### config.mk
export PLATFORM = asap7
export DESIGN_NAME = add_pipe
export DESIGN_NICKNAME = d
export VERILOG_FILES = /design/src/rtl/add_pipe.sv
export SDC_FILE = /design/constraint.sdc
export NUM_CORES = 1
export LEC_CHECK = 0
export BUFFER_PORTS_ARGS = -buffer_cell BUFx2_ASAP7_75t_R
export CORE_MARGIN = 1
export CORE_UTILIZATION = 46
export CORNER = TC
export CTS_BUF_LIST = BUFx16f_ASAP7_75t_R
export CTS_CLUSTER_SIZE = 24
export DETAILED_ROUTE_END_ITERATION = 8
export GPL_TIMING_DRIVEN = 0
export PLACE_DENSITY_LB_ADDON = 0.25
export SLEW_MARGIN = 20
export SYNTH_ARGS = -nofsm -noshare
export SYNTH_HDL_FRONTEND = slang
export SYNTH_SLANG_ARGS = --single-unit
### constraint.sdc
# times in ps, capacitances in fF
create_clock -name clk_i -period 624 [get_ports clk_i]
set_input_delay 124.8 -clock clk_i [delete_from_list [all_inputs] [get_ports clk_i]]
set_output_delay 124.8 -clock clk_i [all_outputs]
set_load 10 [all_outputs]
### src/rtl/add_pipe.sv
// add_pipe: chunked, elastic, pipelined adder/subtractor/comparator.
//
// The WIDTH+1 bit sum A + B' + cin is computed WIDTH/STAGES bits at a time.
// Stage k adds chunk k using the carry registered by stage k-1, so no clock
// period contains a full-width carry chain. Operands, completed result chunks,
// op and (optionally) a running zero flag travel with each operation.
//
// Parameters
//   WIDTH   operand/result width (default 32)
//   STAGES  pipeline depth, 1..4, WIDTH must be a multiple of STAGES
//
// Ports
//   clk_i        sole clock, rising edge
//   rst_i        asynchronous active-high reset, empties the pipeline
//   in_valid_i   operation presented
//   in_ready_o   operation accepted when high with in_valid_i
//   op_i         00 ADD, 01 SUB, 10 SLT, 11 SLTU
//   opa_i/opb_i  operands A and B
//   flush_i      discard every in-flight operation (and the one offered now)
//   out_valid_o  result available
//   out_ready_i  consumer takes the result when high with out_valid_o
//   result_o     sum, or the SLT/SLTU 0/1 result
//   flags_o      {c, n, v, z} of the raw sum
//
// Build option
//   ADD_PIPE_FLAGS_EN  defined: flags_o carries {c,n,v,z}, including a
//                      pipelined running zero flag.
//                      undefined: flags_o is 0 and no zero registers exist.
module add_pipe #(
    parameter int WIDTH  = 32,
    parameter int STAGES = 2
) (
    input  logic             clk_i,
    input  logic             rst_i,
    input  logic             in_valid_i,
    output logic             in_ready_o,
    input  logic [1:0]       op_i,
    input  logic [WIDTH-1:0] opa_i,
    input  logic [WIDTH-1:0] opb_i,
    input  logic             flush_i,
    output logic             out_valid_o,
    input  logic             out_ready_i,
    output logic [WIDTH-1:0] result_o,
    output logic [3:0]       flags_o
);

    localparam int CW   = WIDTH / STAGES;
    localparam int LAST = STAGES - 1;

    localparam logic [1:0] OP_ADD  = 2'b00;
    localparam logic [1:0] OP_SLT  = 2'b10;
    localparam logic [1:0] OP_SLTU = 2'b11;

    // Per-stage state
    logic [STAGES-1:0] valid_q, valid_d;
    logic [STAGES-1:0] c_q, c_d;
    logic [WIDTH-1:0]  a_q   [STAGES];
    logic [WIDTH-1:0]  a_d   [STAGES];
    logic [WIDTH-1:0]  b_q   [STAGES];
    logic [WIDTH-1:0]  b_d   [STAGES];
    logic [WIDTH-1:0]  res_q [STAGES];
    logic [WIDTH-1:0]  res_d [STAGES];
    logic [1:0]        op_q  [STAGES];
    logic [1:0]        op_d  [STAGES];
`ifdef ADD_PIPE_FLAGS_EN
    logic [STAGES-1:0] z_q, z_d;
    logic [STAGES-1:0] src_z;
`endif

    // What each stage sees as its input: stage 0 the ports, others the
    // previous stage's registers.
    logic [WIDTH-1:0]  src_a   [STAGES];
    logic [WIDTH-1:0]  src_b   [STAGES];
    logic [WIDTH-1:0]  src_r   [STAGES];
    logic [1:0]        src_op  [STAGES];
    logic [STAGES-1:0] src_c;

    logic [STAGES-1:0] adv;    // stage hands its content onward this cycle
    logic [STAGES-1:0] load;   // stage captures new content this cycle
    logic              in_ready;

    // ------------------------------------------------------------------
    // Handshake: walk from the output back to the input. A stage may move
    // on when the slot after it is free, i.e. empty or itself moving on.
    // ------------------------------------------------------------------
    always_comb begin
        logic free;
        adv  = '0;
        load = '0;
        free = out_ready_i;
        for (int k = LAST; k >= 0; k--) begin
            adv[k] = valid_q[k] && free;
            free   = !valid_q[k] || adv[k];
        end
        in_ready = free;

        // An input offered together with flush is dropped.
        load[0] = in_valid_i && in_ready && !flush_i;
        for (int k = 1; k < STAGES; k++) begin
            load[k] = adv[k-1];
        end

        for (int k = 0; k < STAGES; k++) begin
            if (flush_i) begin
                valid_d[k] = 1'b0;
            end else if (load[k]) begin
                valid_d[k] = 1'b1;
            end else if (adv[k]) begin
                valid_d[k] = 1'b0;
            end else begin
                valid_d[k] = valid_q[k];
            end
        end
    end

    // ------------------------------------------------------------------
    // Datapath: stage k adds chunk k of the operands.
    // ------------------------------------------------------------------
    always_comb begin
        logic [CW:0] chunk;

        // B is inverted and cin forced to 1 for every subtract-style op.
        src_a[0]  = opa_i;
        src_b[0]  = (op_i == OP_ADD) ? opb_i : ~opb_i;
        src_r[0]  = '0;
        src_c[0]  = (op_i != OP_ADD);
        src_op[0] = op_i;
`ifdef ADD_PIPE_FLAGS_EN
        src_z[0]  = 1'b1;
`endif
        for (int k = 1; k < STAGES; k++) begin
            src_a[k]  = a_q[k-1];
            src_b[k]  = b_q[k-1];
            src_r[k]  = res_q[k-1];
            src_c[k]  = c_q[k-1];
            src_op[k] = op_q[k-1];
`ifdef ADD_PIPE_FLAGS_EN
            src_z[k]  = z_q[k-1];
`endif
        end

        chunk = '0;
        for (int k = 0; k < STAGES; k++) begin
            chunk = {1'b0, src_a[k][k*CW +: CW]}
                  + {1'b0, src_b[k][k*CW +: CW]}
                  + {{CW{1'b0}}, src_c[k]};
            a_d[k]   = src_a[k];
            b_d[k]   = src_b[k];
            op_d[k]  = src_op[k];
            res_d[k] = src_r[k];
            res_d[k][k*CW +: CW] = chunk[CW-1:0];
            c_d[k]   = chunk[CW];
`ifdef ADD_PIPE_FLAGS_EN
            z_d[k]   = src_z[k] && (chunk[CW-1:0] == '0);
`endif
        end
    end

    // ------------------------------------------------------------------
    // Stage registers. Data registers only move when a stage loads, which
    // keeps a stalled output stage stable.
    // ------------------------------------------------------------------
    always_ff @(posedge clk_i or posedge rst_i) begin
        if (rst_i) begin
            valid_q <= '0;
            c_q     <= '0;
`ifdef ADD_PIPE_FLAGS_EN
            z_q     <= '0;
`endif
            for (int k = 0; k < STAGES; k++) begin
                a_q[k]   <= '0;
                b_q[k]   <= '0;
                res_q[k] <= '0;
                op_q[k]  <= OP_ADD;
            end
        end else begin
            valid_q <= valid_d;
            for (int k = 0; k < STAGES; k++) begin
                if (load[k]) begin
                    a_q[k]   <= a_d[k];
                    b_q[k]   <= b_d[k];
                    res_q[k] <= res_d[k];
                    op_q[k]  <= op_d[k];
                    c_q[k]   <= c_d[k];
`ifdef ADD_PIPE_FLAGS_EN
                    z_q[k]   <= z_d[k];
`endif
                end
            end
        end
    end

    // ------------------------------------------------------------------
    // Output stage: the operand sign bits are still in the last stage's
    // registers, so n/v/c come straight from there.
    // ------------------------------------------------------------------
    logic n_w, v_w, c_w;

    always_comb begin
        n_w = res_q[LAST][WIDTH-1];
        v_w = (a_q[LAST][WIDTH-1] == b_q[LAST][WIDTH-1]) &&
              (res_q[LAST][WIDTH-1] != b_q[LAST][WIDTH-1]);
        c_w = c_q[LAST];

        case (op_q[LAST])
            OP_SLT:  result_o = {{(WIDTH-1){1'b0}}, n_w ^ v_w};
            OP_SLTU: result_o = {{(WIDTH-1){1'b0}}, ~c_w};
            default: result_o = res_q[LAST];
        endcase

`ifdef ADD_PIPE_FLAGS_EN
        flags_o = {c_w, n_w, v_w, z_q[LAST]};
`else
        flags_o = 4'b0000;
`endif
    end

    assign out_valid_o = valid_q[LAST];
    assign in_ready_o  = in_ready;

endmodule

==> flow_metrics.py, run 1 <==
metrics = {
    "cells_and_area": {
        "fin_util": 0.560,
        "most-common-layout-cells": "132 x BUFx2, 90 x DFFASRHQNx1, 90 x TIEHIx1, 69 x XNOR2x2, 66 x OA21x2",
        "diodes": 0,
        "fin_nets": 969,
        "area_growth_pct": 18.6,
        "final_common_cell": "BUFx2",
        "drive_above_1_share": 0.479,
    },
    "yosys": {
        "ys_ff_latch": 90,
        "syn_avg_cell_area_sq_um": 0.142,
        "ys.warnings.count": 1,
        "synth_flop_cell": "DFFASRHQNx1",
        "ys_seq_area_frac": 0.348,
        "syn_area_sq_um": 98.1,
        "synth_cells": 692,
        "async_flop_share": 1.00,
        "yosysUniqueCellTypes": 39,
    },
    "timing": {
        "setup_viol": 0,
        "period_minus_slack_ps": 584,
        "finalCritPeriodShare": 0.936,
        "grt_setup_unrepaired": "false",
        "finalClockSkew_ps": 3.47,
        "final_hold_viol_count": 0,
        "tightest_slew_ps": 110,
        "slew_violations": 0,
        "maxSlewHeadroom": 0.656,
        "fmax_mhz": 1710,
        "timing.final.ws_setup_ps": 40.0,
    },
    "power": {
        "comb_power_share": 0.444,
        "seqPwrFrac": 0.334,
        "p_leak_uw": 0.0820,
        "internal_power_uw": 486,
        "max-vdd-ir-drop_mv": 2.60,
        "p_sw_frac": 0.368,
        "powerDensity_nw_per_um2": 6610,
        "switchingPower_uw": 283,
        "clkPwrFrac": 0.222,
    },
    "placed_design": {
        "finalWeightedCongestion": 0.558,
        "dp_slack_ps": -8.40,
        "hpwlAfterDp_um": 1500,
        "port-buffer-count": 98,
    },
    "die": {
        "coreArea_sq_um": 208,
        "dieWidth_um": 16.6,
        "die-area_sq_um": 276,
        "die_y_um": 16.6,
        "ios": 109,
        "rows": 53,
        "start_util": 0.472,
    },
    "clock_tree": {
        "clk_latency_ps": 48,
        "cts_buffers": 9,
        "ctsHoldBuffers": 0,
        "cts_setup_buffers": 0,
        "cts.clk_slew.worst_paths_ps": 12,
        "ctsResizeCount": 0,
        "clock_sinks": 90,
        "htree_num_levels": 3,
        "clk_root_buffer_cell": "BUFx16f",
        "cts_tree": "built",
        "clk_path_buf_depth": 2,
    },
    "drt": {
        "wl_m2_um": 779,
        "num_vias": 6560,
        "dr_wl_m3_um": 871,
        "ant_nets": 0,
        "drt_iter0_markers": 152,
        "first_pass_iters": 4,
        "wl_per_cell_um": 1.84,
        "avgViaCountPerCell": 6.53,
        "drcViolationCount": 0,
        "wl_um": 1850,
        "wl_m4_um": 128,
    },
    "global_routing": {
        "grt_max_degree": 38,
        "grt_first_pass_wirelength_um": 2990,
        "grt_pass1_vias": 6215,
        "grt.overflow.total": 0,
        "gr-usage-all-layers": 0.0827,
    },
    "setup_path": {
        "critPathMaxStageDelay_ps": 49,
        "cp_max_fo": 10,
        "critPathRequiredTime_ps": 649,
        "crit_arrival_ps": 609,
        "endpoint_kind": "flop",
        "crit_top_cell": "BUFx2",
        "crit_slowest_cell": "BUFx2",
        "crit_type": "primary input to flop",
        "start_kind": "primary input",
        "path_cells": "BUFx6f > NOR2x2 > BUFx2 > BUFx2 > BUFx3 > BUFx2 > XNOR2x2 > FAx1 > NOR2x1 > AO22x1 > AO221x2 > AOI221x1 > XNOR2x2 > AOI21x1",
    },
    "run": {
        "max_cap_violations": 0,
    },
    "min_path": {
        "hold_path_class": "flop to flop",
    },
    "outcome": {
        "status": "complete, no violations",
    },
}
[metrics by stage]
step	total power, uW	setup TNS, ps	cells	area [sq um]	hold slack, ps
after floorplan	550	0	784	102	55.3
after global placement	600	-10.7	988	112	58.0
after detailed placement	602	-8.40	990	113	58.9
after CTS	774	0	1005	116	58.7
after global routing	795	0	1005	116	60.7
final	769	0	1005	116	58.5
[critical path: cells and delay by family]
family,cells,cell delay [ps]
buffers and inverters,5,197
AOI/OAI and AO/OA,4,110
xor gates and xnor gates,2,87
and+or+nand+nor,2,45
adders and majority gates,1,35
[synth_stat cells, types with 10 or more instances]
library cell | count | share of area
AND3x1 | 10 | 0.0089
MAJx2 | 20 | 0.027
AO21x1 | 42 | 0.037
AOI21x1 | 26 | 0.031
BUFx2 | 34 | 0.025
XNOR2x2 | 69 | 0.11
NAND2x1 | 60 | 0.054
AND2x2 | 44 | 0.039
OR3x1 | 16 | 0.014
INVx1 | 39 | 0.017
DFFASRHQNx1 | 90 | 0.35
OA21x2 | 66 | 0.069
OA211x2 | 28 | 0.033
NOR2x1 | 59 | 0.053
OR2x2 | 17 | 0.015
XOR2x2 | 23 | 0.038
[cell families (layout without fill, tap and decap cells)]
logic type | count (synthesis) | in the layout | synth area share
fa+ha+maj | 23 | 23 | 0.0330
simple gates | 214 | 214 | 0.193
buf+inv | 78 | 193 | 0.0507
compound gates | 191 | 191 | 0.220
other cells | 2 | 94 | 0.000892
flops | 90 | 90 | 0.348
xor+xnor | 94 | 94 | 0.154
[registers in the layout, summed over array words and instances (netlist names)]
register	count
op_q	2
b_d	16
res_q	31
a_d	16
res_d	16
c_q	2
n_w	1
a_q	1
b_q	1
valid_q	2
op_d	2
[cell type report]
type,instances,area [sq um]
fill,1172,91.6
clock buffer,9,2.89
timing repair buffer,100,7.79
clock inverter,6,0.437
inverter,39,1.74
tie,94,4.11
multi-input combinational,522,58.9
tap,106,3.09
buffer,39,3.27
sequential,90,34.1
[per-layer routing]
layer,share of wire,up-vias,track usage
M1,-,2611,-
M2,0.42,3589,0.200
M6,0,0,0
M5,0.036,0,0.0261
M4,0.069,69,0.0207
M3,0.47,291,0.159
M7,0,-,0
[power by group through the flow]
stage                     logic (uW)  registers (uW)  clock network [uW]
after floorplan                  295             255                   0
after global placement           339             260                   0
after detailed placement         342             260                   0
after CTS                        343             257                 173
after global routing             356             260                 179
final                            341             257                 171
[worst paths after layout]
kind	startpoint	endpoint	slack [ps]	depth (start not counted)
setup / recovery	op_i[1]	res_d[12]	40	14
hold / removal	res_q[11]	res_q[11]	59	1
setup reg to reg	c_q[0]	c_q[1]	207	12
hold reg to reg	res_q[11]	res_q[11]	59	1
max in group asynchronous	rst_i	a_d[17]	412	4
min in group asynchronous	rst_i	res_q[4]	96	2
Note: power is estimated with default switching activity, not from simulation.
==> run 2, diff against run 1 <==
Settings changed: REMOVE_ABC_BUFFERS set to 1.
==> run 2 against run 1 <==
Compared with the run above: clock skew rose by 1.0 ps; worst setup slack gained 110 ps; clock-buffer cell count did not move; sequential cell count unchanged; die area is the same; critical endpoint unchanged.
==> flow_metrics.py, run 2 (same netlist as run 1, synthesis figures left out) <==
metrics = {
    "timing": {
        "setup_viol": 0,
        "timing.final.ws_setup_ps": 151,
        "tns_ps": 0,
        "period_minus_slack_ps": 473,
        "fmax_mhz": 2110,
        "tightest_slew_ps": 234,
        "finalClockSkew_ps": 4.50,
        "grt_setup_unrepaired": "false",
        "final_hold_viol_count": 0,
        "slew_violations": 0,
        "maxSlewHeadroom": 0.270,
        "finalCritPeriodShare": 0.758,
    },
    "setup_path": {
        "crit_top_cell": "XNOR2x2",
        "crit_arrival_ps": 498,
        "cp_num_buf_inv": 2,
        "critPathRequiredTime_ps": 649,
        "endpoint_kind": "flop",
        "start_kind": "primary input",
        "path_cells": "BUFx2 > NOR2x2 > BUFx10 > XNOR2x2 > FAx1 > NOR2x1 > AO22x1 > AO221x2 > AOI221x1 > XNOR2x2 > AOI21x1",
        "cp_max_fo": 19,
        "crit_slowest_cell": "NOR2x2",
        "critPathMaxStageDelay_ps": 48,
        "crit_family": "compound AO/OA/AOI/OAI gates",
        "crit_type": "primary input to flop",
    },
    "drt": {
        "drcViolationCount": 0,
        "ant_nets": 0,
        "drt_iter0_markers": 121,
        "num_vias": 6404,
        "first_pass_iters": 3,
        "wl_per_cell_um": 1.70,
        "wl_um": 1670,
        "avgViaCountPerCell": 6.50,
    },
    "clock_tree": {
        "cts_tree": "built",
        "cts_setup_buffers": 0,
        "cts_buffers": 9,
        "ctsResizeCount": 0,
        "clk_latency_ps": 49,
        "clk_path_buf_depth": 2,
        "clock_sinks": 90,
        "cts.clk_slew.worst_paths_ps": 12,
        "clk_root_buffer_cell": "BUFx16f",
        "htree_num_levels": 3,
        "ctsHoldBuffers": 0,
    },
    "global_routing": {
        "grt.overflow.total": 0,
        "grt_first_pass_wirelength_um": 2800,
        "gr-usage-all-layers": 0.0759,
        "grt_pass1_vias": 6110,
        "grt_max_degree": 54,
    },
    "min_path": {
        "hold_path_class": "flop to flop",
    },
    "placed_design": {
        "finalWeightedCongestion": 0.542,
        "hpwlAfterDp_um": 1310,
        "dp_slack_ps": 49.7,
        "port-buffer-count": 104,
    },
    "die": {
        "ios": 109,
        "coreArea_sq_um": 208,
        "start_util": 0.472,
        "die-area_sq_um": 276,
        "rows": 53,
        "dieWidth_um": 16.6,
        "die_y_um": 16.6,
    },
    "power": {
        "powerDensity_nw_per_um2": 6620,
        "power_uw": 765,
        "p_leak_uw": 0.0819,
        "max-vdd-ir-drop_mv": 2.35,
    },
    "cells_and_area": {
        "fillCellCount": 1156,
        "diodes": 0,
        "drive_above_1_share": 0.468,
        "most-common-layout-cells": "104 x BUFx2, 90 x DFFASRHQNx1, 90 x TIEHIx1, 69 x XNOR2x2, 66 x OA21x2",
        "final_common_cell": "BUFx2",
        "largest_register_ffs": 31,
        "area_growth_pct": 17.9,
        "largest-register": "res_q",
        "fin_nets": 948,
    },
    "outcome": {
        "status": "complete, no violations",
    },
    "run": {
        "max_cap_violations": 0,
    },
}
## run 2: worst paths after layout
kind,from,to,slack (ps),depth (start not counted)
setup / recovery,op_i[0],res_d[12],151,11
hold / removal,res_d[1],res_d[1],58,1
setup reg to reg,c_q[0],c_q[1],194,12
hold reg to reg,res_d[1],res_d[1],58,1
max in group asynchronous,rst_i,op_q[1],451,3
min in group asynchronous,rst_i,a_d[17],93,2
## run 2: routing by layer
layer	global-route usage	wire (um)	vias up
M5	0.0256	63	0
M7	0	0	-
M3	0.154	837	225
M1	-	-	2570
M4	0.0191	95	65
M6	0	0	0
M2	0.172	673	3544
## run 2: layout make-up
cell class,count,area (sq um),share of cell area
tie cells,94,4.11,0.0356
multi-input cells,522,58.9,0.509
clock buffers,9,2.89,0.0250
repair buffers,118,10.3,0.0893
inverters,39,1.75,0.0151
flip-flops and latches,90,34.1,0.295
clock inverters,7,0.437,0.00378
well taps,106,3.09,0.0267
## run 2: stage by stage
step / utilization / instances / hold WS (ps) / instance area, sq um
6_report: 0.556 / 985 / 57.7 / 116
5_1_grt: 0.556 / 985 / 59.7 / 116
4_1_cts: 0.554 / 983 / 58.0 / 115
3_5_place_dp: 0.538 / 967 / 58.2 / 112
3_3_place_gp: 0.527 / 955 / 57.1 / 109
2_1_floorplan: - / 745 / 55.3 / 98.8
## run 2: power by group
group | switching, uW | leakage, uW | total (uW) | internal (uW)
Clock | 67.9 | 0.00501 | 170 | 102
Combinational | 170 | 0.0601 | 339 | 169
Sequential | 40.4 | 0.0167 | 256 | 216
Total | 278 | 0.0819 | 765 | 486
## run 2: worst reg2reg max path, stage by stage (launching register included)
cell         delay [ps]
DFFASRHQNx1          63
INVx1                20
FAx1                 27
INVx1                21
FAx1                 29
MAJx2                37
MAJx2                30
OA21x2               27
OA211x2              35
OA21x2               30
OA21x2               28
OR4x1                37
AOI22x1              17
